## src/rtl/seq_divider.sv

```systemverilog
// Sequential unsigned divider by repeated subtraction; dividend and divisor share data_in on consecutive cycles.
// Optional abort input enabled by defining SEQ_DIV_ABORT_EN.
module seq_divider #(
    parameter int WIDTH = 16
) (
    input  logic             clk,
    input  logic             rst_n,
    input  logic             start,
    input  logic [WIDTH-1:0] data_in,
`ifdef SEQ_DIV_ABORT_EN
    input  logic             abort,
`endif
    output logic [WIDTH-1:0] quotient,
    output logic [WIDTH-1:0] remainder,
    output logic             busy,
    output logic             done,
    output logic             div_by_zero
);

    localparam logic [2:0] S_IDLE  = 3'd0;
    localparam logic [2:0] S_LDB   = 3'd1;
    localparam logic [2:0] S_CHECK = 3'd2;
    localparam logic [2:0] S_SUB   = 3'd3;
    localparam logic [2:0] S_DONE  = 3'd4;

    localparam logic [WIDTH-1:0] ONE = {{(WIDTH-1){1'b0}}, 1'b1};

    logic [2:0]       state_q, state_d;
    logic [WIDTH-1:0] divisor_q, divisor_d;
    logic [WIDTH-1:0] quot_q, quot_d;
    logic [WIDTH-1:0] rem_q, rem_d;
    logic             done_q, done_d;
    logic             dbz_q, dbz_d;
    logic             busy_w;

    assign busy_w = (state_q == S_LDB) || (state_q == S_CHECK) || (state_q == S_SUB);

    always_comb begin
        state_d   = state_q;
        divisor_d = divisor_q;
        quot_d    = quot_q;
        rem_d     = rem_q;
        done_d    = done_q;
        dbz_d     = dbz_q;
        case (state_q)
            S_IDLE, S_DONE: begin
                if (start) begin
                    rem_d   = data_in;
                    quot_d  = '0;
                    done_d  = 1'b0;
                    dbz_d   = 1'b0;
                    state_d = S_LDB;
                end
            end
            S_LDB: begin
                divisor_d = data_in;
                state_d   = S_CHECK;
            end
            S_CHECK: begin
                // Zero divisor: report saturated quotient and leave the dividend in remainder.
                if (divisor_q == '0) begin
                    dbz_d   = 1'b1;
                    quot_d  = '1;
                    done_d  = 1'b1;
                    state_d = S_DONE;
                end else begin
                    state_d = S_SUB;
                end
            end
            S_SUB: begin
                if (rem_q >= divisor_q) begin
                    rem_d  = rem_q - divisor_q;
                    quot_d = quot_q + ONE;
                end else begin
                    done_d  = 1'b1;
                    state_d = S_DONE;
                end
            end
            default: state_d = S_IDLE;
        endcase
`ifdef SEQ_DIV_ABORT_EN
        // Abort overrides whatever transition the busy state would have taken.
        if (abort && busy_w) begin
            state_d = S_IDLE;
            quot_d  = '0;
            rem_d   = '0;
            dbz_d   = 1'b0;
            done_d  = 1'b0;
        end
`endif
    end

    always_ff @(posedge clk or negedge rst_n) begin
        if (!rst_n) begin
            state_q   <= S_IDLE;
            divisor_q <= '0;
            quot_q    <= '0;
            rem_q     <= '0;
            done_q    <= 1'b0;
            dbz_q     <= 1'b0;
        end else begin
            state_q   <= state_d;
            divisor_q <= divisor_d;
            quot_q    <= quot_d;
            rem_q     <= rem_d;
            done_q    <= done_d;
            dbz_q     <= dbz_d;
        end
    end

    assign quotient    = quot_q;
    assign remainder   = rem_q;
    assign busy        = busy_w;
    assign done        = done_q;
    assign div_by_zero = dbz_q;

endmodule

```

## config.mk

```make
export PLATFORM = ihp-sg13g2
export DESIGN_NAME = seq_divider
export DESIGN_NICKNAME = d
export VERILOG_FILES = /design/src/rtl/seq_divider.sv
export SDC_FILE = /design/constraint.sdc
export NUM_CORES = 1
export LEC_CHECK = 0
export BUFFER_PORTS_ARGS = -buffer_cell sg13g2_buf_4
export CAP_MARGIN = 0
export CELL_PAD_IN_SITES_DETAIL_PLACEMENT = 0
export CELL_PAD_IN_SITES_GLOBAL_PLACEMENT = 1
export CORE_MARGIN = 20
export CORE_UTILIZATION = 50
export DETAILED_ROUTE_END_ITERATION = 6
export GPL_ROUTABILITY_DRIVEN = 0
export PLACE_DENSITY = 0.9
export SYNTH_ARGS = -nofsm -noshare
export SYNTH_HDL_FRONTEND = slang
export SYNTH_SLANG_ARGS = --single-unit
```

## constraint.sdc

```tcl
create_clock -name clk -period 3.14 [get_ports clk]
set_input_delay 0 -clock clk [delete_from_list [all_inputs] [get_ports clk]]
set_output_delay 0 -clock clk [all_outputs]
set_load 0.005 [all_outputs]
```

==> results of run 1 <==
[worst min path at each step]
stage                                           end   startpoint
after floorplan             div_by_zero$_DFFE_PN0P_        rst_n
after global placement    divisor_q[13]$_DFFE_PN0P_  data_in[13]
after detailed placement  divisor_q[13]$_DFFE_PN0P_  data_in[13]
after CTS                 divisor_q[13]$_DFFE_PN0P_  data_in[13]
after global routing      divisor_q[13]$_DFFE_PN0P_  data_in[13]
final                     divisor_q[13]$_DFFE_PN0P_  data_in[13]
[critical path, delay by kind of cell (launching register included)]
family                 cells  cell delay, ns
AO/OA/AOI/OAI              6            1.00
buffers and inverters      1            0.23
flip-flops                 1            0.23
AND/OR/NAND/NOR            3            0.71
[power groups by stage]
stage	sequential, mW	combinational [mW]	clock, mW
floorplan	1.52	1.35	0
finish	1.62	1.73	0.265
global placement	1.62	1.67	0
detailed placement	1.63	1.70	0
global route	1.66	1.91	0.294
CTS	1.62	1.73	0.271
[cells in the final DEF, fill, tap and decap left out, types with 10 or more instances in the layout]
cell type,Yosys,layout
a21o_1,13,13
and2_1,14,14
nor4_1,14,14
inv_1,35,38
nor3_1,15,15
o21ai_1,56,56
mux2_1,10,10
a22oi_1,14,14
a221oi_1,17,17
buf_4,3,62
nand3_1,27,27
dfrbpq_1,53,53
buf_1,19,29
nor2_1,21,21
nor2b_1,10,10
dlygate4sd3_1,0,18
nand2_1,37,37
a21oi_1,27,27
nand2b_1,16,16
[per-layer routing]
metal	up-vias	wire (µm)	track usage
Metal1	1815	-	-
Metal2	1606	7000	0.202
Metal3	119	6190	0.123
Metal4	3	610	0.00115
Metal5	-	3	0
[cells by family (layout without fill, tap and decap cells)]
group | count (synthesis) | after routing | share of synthesized area
buf+inv | 70 | 147 | 0.0960
flops | 53 | 53 | 0.390
compound gates | 127 | 127 | 0.198
mux | 11 | 11 | 0.0303
xor+xnor | 12 | 12 | 0.0262
simple gates | 187 | 187 | 0.260
[area by class of cell]
cell class | instances | area share
Timing Repair Buffer | 100 | 0.167
Multi-Input combinational cell | 337 | 0.448
Clock inverter | 3 | 0.00214
Clock buffer | 9 | 0.0171
Sequential cell | 53 | 0.340
Inverter | 35 | 0.0250
[state kept, by name, indices dropped and copies added (netlist names)]
name / cells
done: 1
state_q: 3
div_by_zero: 1
remainder: 16
divisor_q: 16
quotient: 16
[through the flow]
stage	worst slack (ns)	hold slack, ns	total power [mW]	area [µm²]	utilization
floorplan	1.34	0.0956	2.86	6660	-
finish	0.837	0.298	3.61	7630	0.604
detailed placement	0.861	0.170	3.33	7190	0.569
CTS	0.839	0.287	3.62	7630	0.604
global placement	0.997	0.164	3.29	7190	0.569
global route	0.659	0.285	3.86	7630	0.604
==> qor.yml, run 1 <==
outcome: "finished, final reports clean"
dp_hpwl_um: 10700
grt_start_max_net_pins: 9
worstPathArrival_ns: 2.40
max_stage_delay_ns: 0.31
io_pins: 54
worst_path_max_delay_cell: "a221oi_1"
die_y_um: 155
start_util: 0.527
die_area_um2: 24100
finalWirelength_um: 13800
cts.sinks: 53
drive_above_1_share: 0.132
cts_hold_buf: 18
grt.total_usage: 0.0791
relSlewSlack: 0.866
cts_setup_buffers: 0
period_needed_ns: 2.30
p_leak_nw: 357
skew_ns: 0.0117
drc: 0
max_freq_mhz: 434
yosysMostFrequentCell: "o21ai_1"
fillers: 688
netlist_area_um2: 6660
worstHoldPathCells: 4
clk_path_buf_depth: 2
ys_seq_area_frac: 0.390
drv_slew: 0
power_frac_seq: 0.448
fin_cells: 537
path_clk_slew_ns: 0.05
syn_avg_cell_area_um2: 14.5
p_per_area_nw_per_um2: 474
fanout_violations: 0
synth_flop_cell: "dfrbpq_1"
rrSetupSlack_ns: 0.84
crit_top_cell: "a221oi_1"
ys.warnings.count: 1
post-synth-top-area-cell: "dfrbpq_1"
grt_pass1_wl_um: 22100
io_buffers: 53
initialDrtViolationCount: 222
ir_drop_uv: 5570
seq_area_um2: 2600
critPathMaxFanout: 8
detail_route.wl_per_cell_um: 25.7
tns_ns: 0
ff2ff_path_depth: 10
setup_viol: 0
grt_overflow: 0
die_w_um: 155
r2r-end: "quotient[13]$_DFFE_PN0P_"
post_synth_num_cell_types: 37
start_kind: "flop"
synth_commonest_cells: "o21ai_1 (56), dfrbpq_1 (53), nand2_1 (37)"
worst_pin_slew_ns: 0.335
cts_resized: 0
n_antenna_cell: 0
final_hold_viol_count: 0
cts-root-buf: "buf_4"
nNetsFinal: 555
dr.pass1.iters: 6
cp_cell_sequence: "nor2b_2, a221oi_1, a221oi_1, or4_1, a221oi_1, o21ai_1, and3_1, buf_1, o21ai_1, a221oi_1"
endpoint: "quotient[13]$_DFFE_PN0P_"
vias: 3543
grt_pass1_vias: 3479
synthesis.nets: 479
switching_share: 0.375
synth_cells: 460
synth_top_area_frac: 0.390
cap_violations: 0
cts_tree: "done"
core_um2: 12600
fin_crit_sh: 0.733
required_ns: 3.23
reg2reg_from: "divisor_q[0]$_DFFE_PN0P_"
cts_buffers: 9
p_comb_frac: 0.479
place_inst: 507
multi_input_area_um2: 3420
clockPowerShare: 0.073
synth-seq-cells: 53
syn2layout_area_growth_pct: 14.6
cts-htree-levels: 3
p_int_mw: 2.26
end_kind: "flop"
path_class: "reg -> reg"
p_switching_mw: 1.36
n_tap_cell: 0
antenna_found_initial: 0
ant_nets: 0
netlist_top_cells_area: "dfrbpq_1 (39%), o21ai_1 (7.6%), nand2_1 (4.0%), a221oi_1 (3.7%), a21oi_1 (3.7%)"
rsz0062_at_grt: "no"
vias_per_cell: 6.60
critPathLaunch: "divisor_q[0]$_DFFE_PN0P_"
clk_latency_ns: 0.25
hold_class: "in -> reg"
rows: 29
Power figures use the tool's default switching activity.
==> inputs of run 2 (changes only) <==
- CORE_UTILIZATION: 50 -> 42
- PLACE_DENSITY: 0.9 -> 0.81
- clock period: 3.14 -> 2 ns (I/O delays scaled with it)
==> run 2 against run 1 <==
Clock skew is 0.0049 ns lower. Routed wire length is 5.0% higher. Core utilization is 8.3 points lower. Fmax is 22% higher. Setup slack worse by 0.72 ns. Clock-buffer cell count stayed put. Sequential share of layout area is 1.1 points lower. First-iteration DRC count is 8.6% lower. Hold slack worse by 0.0049 ns. Via count is 4.5% higher. Sequential power is 57% higher. Total power is 64% higher. Critical endpoint is now quotient[9]$_DFFE_PN0P_. Largest cell class unchanged. Largest power group unchanged.
==> qor.yml, run 2 (synthesis gave the netlist of run 1 again) <==
outcome: "finished, final reports clean"
critPathLaunch: "divisor_q[0]$_DFFE_PN0P_"
reg2reg_from: "divisor_q[0]$_DFFE_PN0P_"
antenna_found_initial: 0
grt_pass1_vias: 3693
die_w_um: 166
setup_viol: 0
clk_latency_ns: 0.24
drc: 0
final_cell_mix: "buf_4 (62), o21ai_1 (56), dfrbpq_1 (51), buf_1 (45), inv_1 (38)"
r2r-end: "quotient[9]$_DFFE_PN0P_"
seq_area_um2: 2600
cts_buffers: 9
max_stage_delay_ns: 0.22
max_freq_mhz: 531
required_ns: 2.09
ir_drop_uv: 10700
final_hold_viol_count: 0
start_kind: "flop"
worst_path_max_delay_cell: "and3_2"
nNetsFinal: 581
n_tap_cell: 0
ff2ff_path_depth: 11
multi_input_area_um2: 3440
skew_ns: 0.00680
final_common_cell: "buf_4"
io_buffers: 53
initialDrtViolationCount: 203
ant_nets: 0
rrSetupSlack_ns: 0.12
fillers: 895
tns_ns: 0
cp_cell_sequence: "nor2b_2, o21ai_1, a221oi_1, or4_1, a221oi_1, buf_2, o21ai_1, and3_2, buf_2, o21ai_1, a221oi_1"
relSlewSlack: 0.848
grt_overflow: 0
grt_pass1_wl_um: 23200
cts-root-buf: "buf_4"
rows: 32
fin_cells: 563
drv_slew: 0
dr.pass1.iters: 5
cap_violations: 0
core_um2: 15200
n_antenna_cell: 0
die_area_um2: 27500
fanout_violations: 0
end_kind: "flop"
cts_tree: "done"
path_clk_slew_ns: 0.06
grt_start_max_net_pins: 9
clk_path_buf_depth: 2
start_util: 0.439
critPathMaxFanout: 5
period_needed_ns: 1.88
grt.total_usage: 0.0710
drive_above_1_share: 0.155
finalWirelength_um: 14500
fin_crit_sh: 0.942
p_per_area_nw_per_um2: 751
path_class: "reg -> reg"
p_leak_nw: 495
place_inst: 518
syn2layout_area_growth_pct: 18.7
worst_pin_slew_ns: 0.382
worstPathArrival_ns: 1.97
endpoint: "quotient[9]$_DFFE_PN0P_"
vias: 3702
detail_route.wl_per_cell_um: 25.7
hold_class: "in -> reg"
finalPower_mw: 5.93
die_y_um: 166
io_pins: 54
cts.sinks: 53
dp_hpwl_um: 11100
vias_per_cell: 6.58
cts-htree-levels: 3
-- run 2: routing by layer --
metal	vias up	track usage	wire, µm
Metal1	1867	-	-
Metal2	1700	0.177	7390
Metal3	133	0.114	6450
Metal4	2	0.000162	636
Metal5	-	0	18
-- run 2: cell type report --
type | instances | area share
flip-flops and latches | 53 | 0.329
repair buffers | 126 | 0.193
clock buffers | 9 | 0.0165
multi-input cells | 337 | 0.435
clock inverters | 3 | 0.00207
inverters | 35 | 0.0241
-- run 2: repair_timing --
action | in CTS | in global routing
resized for setup | 0 | 7
setup buffers | 3 | 12
hold buffers | 18 | 0
hold endpoints to repair | 28 | 0
endpoints found under the setup margin | 4 | 29
pin swaps | 1 | 6
-- run 2: worst min path at each step --
stage / cells past startpoint / to / slack [ns] / start
final: 4 / divisor_q[10]$_DFFE_PN0P_ / 0.29 / data_in[10]
after global routing: 4 / divisor_q[7]$_DFFE_PN0P_ / 0.27 / data_in[7]
after CTS: 4 / divisor_q[10]$_DFFE_PN0P_ / 0.27 / data_in[10]
after detailed placement: 3 / divisor_q[7]$_DFFE_PN0P_ / 0.17 / data_in[7]
after global placement: 3 / divisor_q[13]$_DFFE_PN0P_ / 0.16 / data_in[13]
after floorplan: 0 / div_by_zero$_DFFE_PN0P_ / 0.1 / rst_n
-- run 2: through the flow --
stage | worst slack [ns] | instance area (µm²) | util | hold WS [ns]
final | 0.117 | 7900 | 0.521 | 0.293
after global routing | -0.0357 | 7900 | 0.521 | 0.273
after CTS | 0.0282 | 7790 | 0.514 | 0.274
after detailed placement | -0.0103 | 7320 | 0.483 | 0.166
after global placement | 0.0824 | 7320 | 0.483 | 0.165
after floorplan | 0.197 | 6660 | - | 0.0956
-- run 2: critical path: cells and delay by family (launching register included) --
| family | cells | cell delay (ns) |
|---|---|---|
| buffers and inverters | 2 | 0.23 |
| and+or+nand+nor | 3 | 0.51 |
| AOI/OAI and AO/OA | 6 | 0.78 |
| DFF | 1 | 0.21 |
-- run 2: power breakdown --
| group | total (mW) | internal [mW] | switching, mW |
|---|---|---|---|
| sequential | 2.54 | 2.14 | 0.402 |
| clock | 0.412 | 0.171 | 0.241 |
| combinational | 2.98 | 1.41 | 1.57 |
| total | 5.93 | 3.72 | 2.22 |
==> inputs of run 3 (changes only) <==
- CAP_MARGIN: 0 -> 20
- CORE_UTILIZATION: 42 -> 50
- CTS_CLUSTER_SIZE: default -> 4
- PLACE_DENSITY: 0.81 -> 0.9
- clock period: 2 -> 2.3 ns (I/O delays scaled with it)
==> run 3 against run 2 <==
First-iteration DRC count grew 44%. Setup slack gained 0.092 ns. Sequential power shrank 13%. Routed wire length shrank 2.9%. Critical path depth shrank 1. Non-clock buffer count shrank 19. Critical endpoint is now quotient[5]$_DFFE_PN0P_.
==> qor.yml, run 3 (synthesis gave the netlist of run 1 again) <==
fin_cells: 544
start_kind: "flop"
p_per_area_nw_per_um2: 646
dr.pass1.iters: 4
drc: 0
die_area_um2: 24100
max_freq_mhz: 478
fin_util: 0.608
holdWs_ns: 0.289
tns_ns: 0
path_class: "reg -> reg"
cts.sinks: 53
final_common_cell: "buf_4"
path_clk_slew_ns: 0.06
crit_top_cell: "a221oi_1"
place_inst: 511
max_stage_delay_ns: 0.26
drive_above_1_share: 0.131
reg2reg_from: "divisor_q[0]$_DFFE_PN0P_"
cts_tree: "done"
io_buffers: 53
antenna_found_initial: 0
grt_pass1_vias: 3578
drv_slew: 0
grt_pass1_wl_um: 22700
finalPower_mw: 4.96
die_y_um: 155
start_util: 0.527
worst_pin_slew_ns: 0.492
wl_metal3_um: 6220
finalWorstSetupSlack_ns: 0.209
cts-htree-levels: 3
io_pins: 54
outcome: "finished, final reports clean"
fanout_violations: 0
finalWirelength_um: 14100
vias: 3698
period_needed_ns: 2.09
setup_viol: 0
wl_metal2_um: 7070
cts_resized: 0
hold_class: "in -> reg"
wl_metal4_um: 778
design_area_um2: 7680
ir_drop_uv: 8390
syn2layout_area_growth_pct: 15.4
core_um2: 12600
ant_nets: 0
r2r-end: "quotient[5]$_DFFE_PN0P_"
grt_overflow: 0
p_leak_nw: 356
cts_buffers: 9
dp_hpwl_um: 10800
clk_path_buf_depth: 2
vias_per_cell: 6.80
die_w_um: 155
cp_cell_sequence: "nor2b_2, a221oi_1, a221oi_1, or4_1, a221oi_1, o21ai_1, and3_1, buf_1, nor3_1, nor4_1"
detail_route.wl_per_cell_um: 25.9
rsz0062_at_grt: "no"
clk_latency_ns: 0.25
required_ns: 2.40
nNetsFinal: 562
end_kind: "flop"
worst_path_max_delay_cell: "and3_1"
worstHoldEndpoint: "divisor_q[10]$_DFFE_PN0P_"
rows: 29
final_hold_viol_count: 0
fin_crit_sh: 0.909
grt_start_max_net_pins: 9
n_antenna_cell: 0
final_cell_mix: "buf_4 (62), o21ai_1 (56), dfrbpq_1 (53), inv_1 (38), nand2_1 (37)"
cap_violations: 0
pre_cts_slack_ns: 0.181
worstPathArrival_ns: 2.19
worstHoldPathCells: 4
grt.total_usage: 0.0803
ff2ff_path_depth: 10
postPlaceCellArea_um2: 7220
cts-root-buf: "buf_4"
n_tap_cell: 0
hp-start: "data_in[10]"
skew_ns: 0.00937
critPathMaxFanout: 7
relSlewSlack: 0.804
initialDrtViolationCount: 293
rrSetupSlack_ns: 0.21
==> run 3: cell types whose count changed in the layout (fill, tap and decap cells not counted), moves of 2 or more <==
cell      change
buf_1         -9
dfrbpq_1      +2
buf_2         -7
buf_8         -3
dfrbpq_2      -2
==> run 3: metal layers <==
metal / share of wire / up-vias / global-route usage
Metal5: 0 / - / 0
Metal4: 0.055 / 0 / 0.00172
Metal3: 0.44 / 153 / 0.121
Metal2: 0.50 / 1711 / 0.209
Metal1: - / 1834 / -
==> run 3: timing repair <==
action	4_1_cts	5_1_grt
setup buffers	0	3
endpoints found under the setup margin	0	5
hold buffers	18	0
hold endpoints to repair	26	0
==> run 3: final cells by class <==
type,count,area (µm²)
Clock inverter,3,16.3
Sequential cell,53,2600
Timing Repair Buffer,107,1320
Inverter,35,191
Clock buffer,9,131
Multi-Input combinational cell,337,3420
Fill cell,670,4950
==> run 3: worst max-delay path: cells and delay by family, from the launching register on <==
kind	cells	cell delay, ns
compound gates	4	0.64
simple gates	5	0.88
flops	1	0.24
buf+inv	1	0.19
==> run 3: worst max-delay path by stage <==
stage | start | endpoint | slack, ns | cells past startpoint
after floorplan | divisor_q[0]$_DFFE_PN0P_ | quotient[13]$_DFFE_PN0P_ | 0.50 | 12
after global placement | divisor_q[0]$_DFFE_PN0P_ | quotient[8]$_DFFE_PN0P_ | 0.29 | 10
after detailed placement | divisor_q[0]$_DFFE_PN0P_ | quotient[11]$_DFFE_PN0P_ | 0.18 | 10
after CTS | divisor_q[0]$_DFFE_PN0P_ | quotient[11]$_DFFE_PN0P_ | 0.17 | 10
after global routing | divisor_q[0]$_DFFE_PN0P_ | quotient[8]$_DFFE_PN0P_ | 0.04 | 10
final | divisor_q[0]$_DFFE_PN0P_ | quotient[5]$_DFFE_PN0P_ | 0.21 | 10
==> run 3: power breakdown <==
| part | total (mW) | switching, mW | internal (mW) |
|---|---|---|---|
| Clock | 0.360 | 0.211 | 0.149 |
| Sequential | 2.21 | 0.359 | 1.85 |
| Combinational | 2.39 | 1.30 | 1.09 |
